--- src/rtl/pwm_csr_bank_pkg.sv ---
// Shared encodings for the PWM command decoder and channel bank.
// Register indices, command bit fields and decoder states.
package pwm_csr_bank_pkg;

  typedef enum logic [2:0] {
    S_IDLE,
    S_WR_LO,
    S_WR_HI,
    S_RD_LO,
    S_RD_HI
  } state_t;

  localparam logic [1:0] REG_DUTY   = 2'd0;
  localparam logic [1:0] REG_PERIOD = 2'd1;
  localparam logic [1:0] REG_CTRL   = 2'd2;
  localparam logic [1:0] REG_ID     = 2'd3;

  localparam logic [7:0] ID_MAGIC = 8'hA5;

  localparam int CMD_WR     = 7;
  localparam int CMD_CH_MSB = 4;
  localparam int CMD_CH_LSB = 2;
  localparam int CMD_RG_MSB = 1;
  localparam int CMD_RG_LSB = 0;

endpackage

--- src/rtl/pwm_csr_bank_channel.sv ---
// One PWM channel: shadow/active duty+period, counter, compare, invert.
// Shadow values move to active only when the counter wraps.
module pwm_channel
  import pwm_csr_bank_pkg::*;
#(
  parameter int CW = 16
) (
  input  logic          sys_clk,
  input  logic          rst_n,
  input  logic          wr_en,
  input  logic [1:0]    wr_reg,
  input  logic [CW-1:0] wr_data,
  input  logic [1:0]    rd_reg,
  output logic [15:0]   rd_data,
  output logic          pwm
);

  localparam logic [CW-1:0] ONE = CW'(1);

  logic [CW-1:0] cnt;
  logic [CW-1:0] duty_sh;
  logic [CW-1:0] per_sh;
  logic [CW-1:0] duty_act;
  logic [CW-1:0] per_act;
  logic          en;
  logic          inv;
  logic          wrap;
  logic          raw;

  assign wrap = (per_act == '0) || (cnt == per_act - ONE);

  always_ff @(posedge sys_clk or negedge rst_n) begin
    if (!rst_n) begin
      cnt      <= '0;
      duty_sh  <= '0;
      per_sh   <= '0;
      duty_act <= '0;
      per_act  <= '0;
      en       <= 1'b0;
      inv      <= 1'b0;
    end else begin
      if (!en || wrap) cnt <= '0;
      else             cnt <= cnt + ONE;
      if (wrap) begin
        duty_act <= duty_sh;
        per_act  <= per_sh;
      end
      if (wr_en) begin
        unique case (1'b1)
          wr_reg == REG_DUTY:   duty_sh <= wr_data;
          wr_reg == REG_PERIOD: per_sh  <= wr_data;
          wr_reg == REG_CTRL: begin
            en  <= wr_data[0];
            inv <= wr_data[1];
          end
          default: ;
        endcase
      end
    end
  end

  // a zero period never lets the output assert
  assign raw = en && (per_act != '0) && (cnt < duty_act);
  assign pwm = raw ^ inv;

  always_comb begin
    rd_data = '0;
    case (rd_reg)
      REG_DUTY:   rd_data[CW-1:0] = duty_sh;
      REG_PERIOD: rd_data[CW-1:0] = per_sh;
      REG_CTRL:   rd_data[1:0]    = {inv, en};
      default:    rd_data         = '0;
    endcase
  end

endmodule

--- src/rtl/pwm_csr_bank.sv ---
// SPI byte-stream command decoder and register bank for N_CH PWM channels.
// Command byte then 16-bit words LSB-first, auto-increment within a channel.
module pwm_csr_bank
  import pwm_csr_bank_pkg::*;
#(
  parameter int N_CH = 4,
  parameter int CW   = 16
) (
  input  logic            sys_clk,
  input  logic            rst_n,
  input  logic [7:0]      data_in,
  input  logic            data_rdy,
  input  logic            frame,
  output logic [7:0]      data_out,
  output logic            data_latch,
  output logic            addr_err,
  output logic [N_CH-1:0] pwm_out
);

  localparam logic [15:0] ID_WORD = {ID_MAGIC, 5'b0, 3'(N_CH - 1)};

  function automatic logic ch_ok(input logic [2:0] ch);
    return {1'b0, ch} < 4'(N_CH);
  endfunction

  state_t      state;
  state_t      state_n;
  logic        rdy_q;
  logic        accept;
  logic [2:0]  ch_q;
  logic [2:0]  ch_n;
  logic [1:0]  reg_q;
  logic [1:0]  reg_n;
  logic [7:0]  lsb_q;
  logic [7:0]  lsb_n;
  logic [7:0]  dout_n;
  logic        latch_n;
  logic        aerr_n;
  logic        wr_stb;
  logic [15:0] wr_word;

  logic        cmd_wr;
  logic [2:0]  cmd_ch;
  logic [1:0]  cmd_rg;

  logic [2:0]  rd_ch;
  logic [1:0]  rd_sel;
  logic [15:0] rd_word;
  logic [15:0] rd_val [8];

  assign accept  = data_rdy && !rdy_q && frame;
  assign cmd_wr  = data_in[CMD_WR];
  assign cmd_ch  = data_in[CMD_CH_MSB:CMD_CH_LSB];
  assign cmd_rg  = data_in[CMD_RG_MSB:CMD_RG_LSB];
  assign wr_word = {data_in, lsb_q};

  // in IDLE the read target comes straight from the command byte
  assign rd_ch  = (state == S_IDLE) ? cmd_ch : ch_q;
  assign rd_sel = (state == S_IDLE) ? cmd_rg : reg_q;

  always_comb begin
    rd_word = '0;
    if (ch_ok(rd_ch)) begin
      if (rd_sel == REG_ID) rd_word = ID_WORD;
      else                  rd_word = rd_val[rd_ch];
    end
  end

  always_ff @(posedge sys_clk or negedge rst_n) begin
    if (!rst_n) begin
      state      <= S_IDLE;
      rdy_q      <= 1'b0;
      ch_q       <= '0;
      reg_q      <= '0;
      lsb_q      <= '0;
      data_out   <= '0;
      data_latch <= 1'b0;
      addr_err   <= 1'b0;
    end else begin
      state      <= state_n;
      rdy_q      <= data_rdy;
      ch_q       <= ch_n;
      reg_q      <= reg_n;
      lsb_q      <= lsb_n;
      data_out   <= dout_n;
      data_latch <= latch_n;
      addr_err   <= aerr_n;
    end
  end

  always_comb begin
    state_n = state;
    ch_n    = ch_q;
    reg_n   = reg_q;
    lsb_n   = lsb_q;
    dout_n  = data_out;
    latch_n = 1'b0;
    aerr_n  = 1'b0;
    wr_stb  = 1'b0;
    if (!frame) begin
      state_n = S_IDLE;
    end else if (accept) begin
      unique case (state)
        S_IDLE: begin
          ch_n   = cmd_ch;
          reg_n  = cmd_rg;
          aerr_n = !ch_ok(cmd_ch);
          if (cmd_wr) begin
            state_n = S_WR_LO;
          end else begin
            dout_n  = rd_word[7:0];
            latch_n = 1'b1;
            state_n = S_RD_HI;
          end
        end
        S_WR_LO: begin
          lsb_n   = data_in;
          state_n = S_WR_HI;
        end
        S_WR_HI: begin
          wr_stb  = ch_ok(ch_q) && (reg_q != REG_ID);
          reg_n   = reg_q + 2'd1;
          state_n = S_WR_LO;
        end
        S_RD_HI: begin
          dout_n  = rd_word[15:8];
          latch_n = 1'b1;
          reg_n   = reg_q + 2'd1;
          state_n = S_RD_LO;
        end
        S_RD_LO: begin
          dout_n  = rd_word[7:0];
          latch_n = 1'b1;
          state_n = S_RD_HI;
        end
        default: state_n = S_IDLE;
      endcase
    end
  end

  for (genvar g = 0; g < 8; g++) begin : g_slot
    if (g < N_CH) begin : g_ch
      pwm_channel #(
        .CW (CW)
      ) u_ch (
        .sys_clk (sys_clk),
        .rst_n   (rst_n),
        .wr_en   (wr_stb && (ch_q == 3'(g))),
        .wr_reg  (reg_q),
        .wr_data (wr_word[CW-1:0]),
        .rd_reg  (rd_sel),
        .rd_data (rd_val[g]),
        .pwm     (pwm_out[g])
      );
    end else begin : g_nc
      assign rd_val[g] = '0;
    end
  end

endmodule
--- config.mk ---
export PLATFORM = asap7
export DESIGN_NAME = pwm_csr_bank
export DESIGN_NICKNAME = d
export VERILOG_FILES = /design/src/rtl/pwm_csr_bank_pkg.sv /design/src/rtl/pwm_csr_bank_channel.sv /design/src/rtl/pwm_csr_bank.sv
export SDC_FILE = /design/constraint.sdc
export NUM_CORES = 1
export LEC_CHECK = 0
export BUFFER_PORTS_ARGS = -buffer_cell BUFx2_ASAP7_75t_R
export CORE_MARGIN = 1.2
export CORE_UTILIZATION = 35
export CORNER = BC
export DETAILED_ROUTE_END_ITERATION = 8
export PLACE_DENSITY = 0.49
export SYNTH_ARGS = -nofsm -noshare
export SYNTH_HDL_FRONTEND = slang
export SYNTH_HIERARCHICAL = 1
export SYNTH_MINIMUM_KEEP_SIZE = 0
export SYNTH_SLANG_ARGS = --single-unit
--- constraint.sdc ---
# times in ps, capacitances in fF
create_clock -name sys_clk -period 388 [get_ports sys_clk]
set_clock_uncertainty 20 [all_clocks]
set_input_delay 19.4 -clock sys_clk [delete_from_list [all_inputs] [get_ports sys_clk]]
set_output_delay 19.4 -clock sys_clk [all_outputs]
set_load 2 [all_outputs]
Yosys cells after proc, flatten, opt, wreduce, memory -nomap -nowiden

Cells that the tools add are included.

Add/sub/neg operators: 9
Magnitude comparators: 8
Eq/ne operators: 19
Multiplexer cells: 36
Bitwise logic cells: 5
Reduce and logical (&&, ||, !) cells: 61

Operators with widths:

| kind                                                                 | number |
|---|---|
| 16-bit 2-to-1 mux                                                    | 8 |
| 14-bit one-hot mux with 2 select lines                               | 4 |
| 16-bit by 1-bit adder with 16-bit output, second input constant      | 4 |
| 16-bit == test                                                       | 4 |
| 16-bit zero test                                                     | 4 |
| 16-bit less-than comparator                                          | 4 |
| 16-bit nonzero test                                                  | 4 |
| 16-bit by 1-bit subtractor with 16-bit output, second input constant | 4 |
| 16-bit binary-select mux with 3-bit select                           | 1 |
| 2-bit AND reduction                                                  | 13 |
| 2-bit one-hot mux with 3 select lines                                | 4 |
| 8-bit one-hot mux with 3 select lines                                | 1 |
| 1-bit logical AND                                                    | 15 |
| 3-bit one-hot mux with 5 select lines                                | 1 |
| 3-bit by 2-bit == test with 1-bit output, second input constant      | 4 |
| 3-bit 2-to-1 mux                                                     | 4 |
| 3-bit less-than comparator, second input constant                    | 3 |
| 1-bit 2-to-1 mux                                                     | 9 |
| 1-bit logical OR                                                     | 8 |
| 8-bit 2-to-1 mux                                                     | 1 |
| 2-bit == test, second input constant                                 | 3 |
| 3-bit by 1-bit == test with 1-bit output, second input constant      | 2 |
| 1-bit zero test                                                      | 6 |
| 3-bit zero test                                                      | 2 |
| 17 further kinds                                                     | 25 |

Bits in registers: 355
Input port bits: 12
Output and inout port bits: 14
Word-level logic and storage cells: 174

Depth between registers and ports, before layout

Gate-level depths: netlist (run 1).

Depth in word-level cells: 11
Gate-level depth with buffers: 15
Mapped depth without buffers: 11

Cells and area by module

Netlist (run 1), hierarchy kept.

Modules (own cells, without submodules):

| module       | times used | cells an instance | area each (sq um) | sequential area each (sq um) |
|---|---|---|---|---|
| pwm_channel  | 4          | 495               | 72.754            | 31.085 |
| pwm_csr_bank | 1          | 283               | 36.771            | 10.235 |

Worst setup path after synthesis (run 1)

OpenSTA, ideal clock, no wires.

Kind: register to register
From: register state[0]
To: register data_out[5]
Setup time: 5.7 ps
Arrival: 340.5 ps
Data required time: 362.3 ps
Setup slack: 21.8 ps
Cell stages (with the launch flop): 13
Path buffers: 2
Period minus slack after synthesis: 366.2 ps
Cell sequence: DFFASRHQNx1 BUFx6f AND3x1 AND2x2 AO21x1 INVx1 BUFx2 OA211x2 INVx1 AOI211x1 AO211x2 OA211x2 AO221x1

RTL lines:

| what                   | line               | source |
|---|---|---|
| from (decl)            | pwm_csr_bank.sv:26 | `state_t state;` |
| from (signal assigned) | pwm_csr_bank.sv:80 | `state <= state_n;` |
| to (signal assigned)   | pwm_csr_bank.sv:85 | `data_out <= dout_n;` |
| to (decl)              | pwm_csr_bank.sv:14 | `output logic [7:0] data_out,` |

Worst setup path in the final report (run 1)

From: register g_slot[3].g_ch.u_ch.per_act[0]
To: output port pwm_out[3]

Cells in the longest elaborated chain, start to end: 4

Ends and longest elaborated chain:

| what                            | line                       | source |
|---|---|---|
| from (decl)                     | pwm_csr_bank_channel.sv:24 | `logic [CW-1:0] per_act;` |
| from (signal assigned)          | pwm_csr_bank_channel.sv:46 | `per_act <= per_sh;` |
| 16-bit nonzero test             | pwm_csr_bank_channel.sv:63 | `assign raw = en && (per_act != '0) && (cnt < duty_act);` |
| 1-bit logical AND (2 in series) | pwm_csr_bank_channel.sv:63 |  |
| 1-bit bitwise XOR               | pwm_csr_bank_channel.sv:64 | `assign pwm = raw ^ inv;` |
| to (decl)                       | pwm_csr_bank.sv:17         | `output logic [N_CH-1:0] pwm_out` |

No other way between the ends.

==> results of run 1 <==
[final timing paths]
| check | startpoint | to | slack, ps | depth (start not counted) |
|---|---|---|---|---|
| worst min-delay path | rst_n | g_slot[2].g_ch.u_ch/cnt[5] | 3 | 5 |
| max in group asynchronous | rst_n | g_slot[0].g_ch.u_ch/cnt[14] | 202 | 6 |
| worst min register to register | g_slot[3].g_ch.u_ch/per_sh[2] | g_slot[3].g_ch.u_ch/per_act[2] | 20 | 1 |
| worst max-delay path | g_slot[3].g_ch.u_ch/per_act[0] | pwm_out[3] | 13 | 8 |
| min in group sys_clk | data_in[3] | g_slot[1].g_ch.u_ch/per_sh[11] | 4 | 5 |
| worst max register to register | state[0] | data_out[4] | 42 | 10 |
[worst register-to-register path, delay by kind of cell (launching register included)]
family                 cells  stage delay, ps
AOI/OAI and AO/OA          5             123
buffers and inverters      2              41
DFF                        1              70
and+or+nand+nor            3              83
[cells in the final DEF (no fill, tap or decap), drive strengths merged]
master / Yosys / routed
DFFASRHQN: 355 / 355
TIEHI: 5 / 355
INV: 227 / 234
OA211: 218 / 218
AO21: 217 / 217
BUF: 145 / 160
NOR2: 159 / 159
AOI21: 135 / 135
NAND2: 113 / 113
AND3: 96 / 96
AND2: 94 / 94
XNOR2: 85 / 85
OR3: 47 / 47
AND4: 41 / 41
AOI211: 37 / 37
OA21: 32 / 32
XOR2: 28 / 28
AO211: 27 / 27
OR4: 25 / 25
AO22: 25 / 25
OR2: 23 / 23
OAI21: 22 / 22
OR5: 20 / 20
AND5: 18 / 18
OA22: 13 / 13
NOR3: 12 / 12
OAI22: 11 / 11
NAND3: 10 / 10
AO32: 7 / 7
AO221: 4 / 4
MAJ: 4 / 4
OA222: 4 / 4
OA33: 2 / 2
AO31: 1 / 1
AOI221: 1 / 1
[cell usage after synthesis (8+ instances only)]
library cell and instances:
AND2x2 89, AND3x1 96, AND4x1 40, AND5x1 9, AND5x2 9, AO211x2 27, AO21x1 216, AO22x1 24
AOI211x1 37, AOI21x1 135, BUFx2 99, BUFx3 24, BUFx6f 20, DFFASRHQNx1 355, INVx1 226, NAND2x1 112
NAND3x1 9, NOR2x1 159, NOR3x1 12, OA211x2 218, OA21x2 32, OA22x2 13, OAI21x1 22, OAI22x1 11
OR2x2 23, OR3x1 39, OR3x2 8, OR4x1 25, OR5x1 20, XNOR2x2 81, XOR2x2 24
[flip-flops by register name, summed over array words and instances, names as in the netlist]
name,count
g_slot.g_ch.u_ch/cnt,64
ch_q,3
g_slot.g_ch.u_ch/duty_sh,64
state,3
rdy_q,1
reg_q,2
g_slot.g_ch.u_ch/inv,4
data_out,8
g_slot.g_ch.u_ch/per_act,64
g_slot.g_ch.u_ch/duty_act,64
g_slot.g_ch.u_ch/per_sh,64
g_slot.g_ch.u_ch/en,4
addr_err,1
lsb_q,8
data_latch,1
[power breakdown]
group          internal, uW  leakage, uW  switching [uW]
sequential             1300       0.0440             156
combinational           454        0.149             521
clock                   611      0.00866             523
total                  2370        0.201            1200
[metrics by stage]
step           area (um^2)  hold slack (ps)  utilization (%)  total power [uW]
2_1_floorplan        343.1           -17.50                -              2289
3_3_place_gp         345.5            1.756            37.44              2440
3_5_place_dp         345.5            2.133            37.44              2446
4_1_cts              358.5          0.03778            38.85              3587
5_1_grt              358.5            2.218            38.85              3679
6_report             358.5            2.847            38.85              3567
[logic make-up after synthesis]
logic type	after synthesis
AOI/OAI and AO/OA	756
and+or+nand+nor	658
buffers and inverters	372
DFF	355
xor gates and xnor gates	113
other	5
adders and majority gates	4
[per-layer routing]
metal	GRT usage [%]	up-vias	part of all wire [%]
M1	-	8313	-
M2	23.05	13860	44
M3	17.74	1020	49
M4	1.005	60	6.3
M5	0.8284	0	0.97
M6	0	0	0
M7	0	-	0
[cell type report]
type / instances / area (um^2) / share of cell area (%)
multi-input combinational: 1531 / 170.6 / 47.59
sequential: 355 / 134.6 / 37.54
tap: 281 / 8.194 / 2.286
clock inverter: 7 / 0.5978 / 0.1668
clock buffer: 33 / 8.398 / 2.343
timing repair buffer: 127 / 10.63 / 2.965
tie: 355 / 15.53 / 4.332
inverter: 227 / 9.944 / 2.774
==> results.ini, run 1 <==
[setup_path]
cp_slowest_cell=DFFASRHQNx1
crit_path_max_incr_delay_ps=63
end_kind=output port
start_kind=flip-flop
crit_top_cell=AND5x2
path_class=reg2out
critPathBufInv=1
critPathRequiredTime_ps=349
crit_family=simple AND/OR/NAND/NOR gates
arrival_ps=335
cp_cell_sequence=AND5x2, AND5x2, AND4x1, OR4x1, NOR3x1, AOI211x1, AND3x1, BUFx2
crit_fanout=8

[synth]
yosysTopAreaCell=DFFASRHQNx1
synth_area_um2=327.8
netlist_top_cells_area=DFFASRHQNx1 41%, OA211x2 7.8%, AO21x1 5.8%
synthDistinctLibCells=49
syn_avg_cell_area_um2=0.1448
yosys.area.top_type_share_pct=41.06
syn_inst=2263
synthXorXnorAreaFrac_pct=5.564
synth_comb_area_leader=compound AO/OA/AOI/OAI gates
seq_area_frac_synth_pct=41.06
yosys.area_share.simple_pct=19.35
synthAdderAreaFrac_pct=0.1601
async_reset_ff_share_pct=100.0
synth_flop_cell=DFFASRHQNx1
yosysWarnings=36
synth_compound_area_share_pct=26.97
synth_seq_cells=355

[floorplan]
die_area_mm2=0.001089
start_util_pct=35.53
die_x_um=33.00
num_rows=112
ios=26
core-area_um2=922.6
die_h_um=33.00

[placement]
dpl.cell_count=2821
gp_congestion=0.5788
dp_hpwl_um=5782
dp_slack_ps=54.24
port_buffers=25

[timing]
slew_headroom_pct=31.83
setup_tns_ps=0
finalCriticalPeriod_ps=374.9
setup_viol=0
fin_ws_ps=13.14
tightest_slew_ps=218.2
post-route-period-util_pct=96.61
rsz0062_at_grt=no
max_freq_ghz=2.668
maxSlewViolCount=0
finalHoldViolCount=0

[grt]
grt_max_degree=96
grt_pass1_vias=20200
grt_pass1_wl_um=12120
groute.usage.overall_pct=8.767
grt_overflow=0

[cts]
insertion_delay_ps=73
htree_num_levels=1
cts_buffer_depth=3
cts-buffers-inserted=22
cts_tree=built
cts_resized=0
ctsHoldBuffers=55
cts.clk_slew.worst_paths_ps=14
cts-root-buf=BUFx8
cts.sinks=355
post-cts-setup-buffer-count=0

[cells_and_area]
syn2layout_area_growth_pct=9.358
antenna_cells=0
fill_cells=4535
drive_above_1_share_pct=27.10
fin_cells=2916
nNetsFinal=2631

[route]
wirelength_um=8106
drt-initial-drc-count=541
drt-pass1-iter-count=4
via_count=23250
dr_wl_m4_um=508
routed_via_density=7.973
antenna_left=0
wl_m2_um=3532
drc_errors=0
wl_m3_um=3985
wl_per_cell_um=2.780

[outcome]
status=completed

[pwr]
pwr_density_cell_mw_per_mm2=9950
ir_drop_uv=3977
p_leak_uw=0.2014

[run]
maxCapViolCount=0

[min_path]
hold_path.class=in2async

Note: power is estimated with default switching activity, not from simulation.
==> inputs of run 2 (changes only) <==
--- a/config.mk
+++ b/config.mk
@@ -11,6 +11,7 @@
 export CORNER = BC
 export DETAILED_ROUTE_END_ITERATION = 8
 export PLACE_DENSITY = 0.49
+export REMOVE_ABC_BUFFERS = 1
 export SYNTH_ARGS = -nofsm -noshare
 export SYNTH_HDL_FRONTEND = slang
 export SYNTH_HIERARCHICAL = 1
==> results.ini, run 2 (synthesis gave the netlist of run 1 again) <==
[timing]
setup_viol=0  ; unchanged
post-route-period-util_pct=95.70  ; -0.91 points
rsz0062_at_grt=no
finalHoldViolCount=0  ; unchanged
maxSlewViolCount=0  ; unchanged
max_freq_ghz=2.693  ; +0.95%
hold_slack_ps=3.444  ; +0.5973 ps
slew_headroom_pct=40.59  ; +8.8 points
tightest_slew_ps=190.1  ; -28.03 ps
finalCriticalPeriod_ps=371.3  ; -3.540 ps

[cells_and_area]
syn2layout_area_growth_pct=9.327  ; about the same
antenna_cells=0  ; unchanged
final_cell_mix=355 x DFFASRHQNx1, 355 x TIEHIx1, 226 x INVx1
drive_above_1_share_pct=26.93  ; -0.17 points
fin_area_um2=358.4  ; about the same
fill_cells=4503  ; -0.71%
nNetsFinal=2625  ; -0.23%

[pwr]
swShare_pct=34.00  ; +0.36 points
pwr-share-clk_pct=32.1  ; +0.3 points
p_sw_uw=1217  ; +1.4%
ir_drop_uv=4406  ; +11%
internal_power_uw=2362  ; -0.21%
seq_power_share_pct=40.6  ; -0.3 points
p_leak_uw=0.2014  ; about the same
combPwrFrac_pct=27.4  ; about the same
pwr_density_cell_mw_per_mm2=9987  ; +0.37%

[setup_path]
arrival_ps=332  ; -4 ps
start_kind=flip-flop
end_kind=output port
crit_fanout=8  ; unchanged
critPathRequiredTime_ps=349  ; about the same
path_class=reg2out

[grt]
grt_max_degree=84  ; -13%
grt_pass1_vias=20110  ; -0.45%
groute.usage.overall_pct=8.853  ; +0.086 points
grt_overflow=0  ; unchanged
grt_pass1_wl_um=12160  ; +0.36%

[cts]
cts_tree=built
cts-root-buf=BUFx8
cts.sinks=355  ; unchanged
cts_buffer_depth=3  ; unchanged
insertion_delay_ps=73  ; about the same
cts_resized=0  ; unchanged
cts.clk_slew.worst_paths_ps=15  ; about the same
post-cts-setup-buffer-count=0  ; unchanged
cts-buffers-inserted=22  ; unchanged
htree_num_levels=1  ; unchanged

[floorplan]
start_util_pct=35.53  ; unchanged
die_h_um=33.00  ; unchanged
core-area_um2=922.6  ; unchanged
die_area_mm2=0.001089  ; unchanged
die_x_um=33.00  ; unchanged
ios=26  ; unchanged
num_rows=112  ; unchanged

[route]
drt-pass1-iter-count=5  ; +1
wirelength_um=8197  ; +1.1%
via_count=23140  ; -0.48%
drt-initial-drc-count=617  ; +14%
antenna_left=0  ; unchanged
drc_errors=0  ; unchanged
routed_via_density=7.951  ; -0.28%
wl_per_cell_um=2.817  ; +1.3%

[placement]
port_buffers=25  ; unchanged
gp_congestion=0.5812  ; +0.41%
dp_hpwl_um=5757  ; -0.43%
placed_cell_area_um2=345.3  ; about the same

[run]
maxCapViolCount=0  ; unchanged

[outcome]
status=completed

[min_path]
hold_path.class=in2async

[run 2: cell count changes in the layout (fill, tap and decap cells not counted), sizes merged]
cell,before,now
BUF,160,153
CKINVDC,0,1
[run 2: layer usage]
layer,track usage (%),wire length [um],up-vias
M1,-,-,8303
M2,22.62,3492,13690
M3,18.13,4059,1074
M4,1.425,543,71
M5,0.8394,101,0
M6,0,0,0
M7,0,0,-
[run 2: worst paths after layout]
check	depth (start not counted)	endpoint	start	slack, ps
worst max-delay path	8	pwm_out[0]	g_slot[0].g_ch.u_ch/per_act[0]	17
worst min-delay path	5	g_slot[3].g_ch.u_ch/cnt[10]	rst_n	3
worst max register to register	10	data_out[5]	state[0]	35
worst min register to register	1	g_slot[0].g_ch.u_ch/duty_act[7]	g_slot[0].g_ch.u_ch/duty_sh[7]	18
max in group asynchronous	6	g_slot[2].g_ch.u_ch/cnt[1]	rst_n	215
min in group sys_clk	5	g_slot[3].g_ch.u_ch/duty_sh[8]	data_in[0]	4
[run 2: cell type report]
cell class,count,area (um^2),area share [%]
clock inverters,8,0.9769,0.2726
well taps,281,8.194,2.287
tie cells,355,15.53,4.333
flip-flops and latches,355,134.6,37.55
inverters,227,9.944,2.775
clock buffers,32,8.325,2.323
multi-input cells,1531,170.6,47.61
repair buffers,121,10.22,2.852
[run 2: stage by stage]
stage | total power (uW) | instances | setup slack, ps | utilization (%) | TNS, ps
after floorplan | 2239 | 2468 | -259.7 | - | -1762
after global placement | 2441 | 2819 | 49.36 | 37.43 | 0
after detailed placement | 2449 | 2819 | 45.09 | 37.43 | 0
after global routing | 3695 | 2910 | 1.811 | 38.84 | 0
after CTS | 3604 | 2910 | 9.964 | 38.84 | 0
final | 3579 | 2910 | 16.68 | 38.84 | 0
[run 2: worst max-delay path, stage by stage (launching register included)]
cell         delay (ps)
DFFASRHQNx1          63
AND5x2               40
AND5x2               37
AND4x1               29
OR4x1                23
NOR3x1               15
AOI211x1             12
AND3x1               22
BUFx2                16
[run 2: repair_timing]
| item | 4_1_cts | 5_1_grt |
|---|---|---|
| hold buffers | 51 | 0 |
| endpoints found under the setup margin | 0 | 0 |
| endpoints found under the hold margin | 438 | 0 |
[run 2: power groups by stage]
stage | combinational, uW | clock (uW) | sequential, uW
after floorplan | 784 | 0 | 1450
after global placement | 959 | 0 | 1480
after detailed placement | 969 | 0 | 1480
after CTS | 983 | 1170 | 1450
after global routing | 1030 | 1210 | 1460
final | 979 | 1150 | 1450
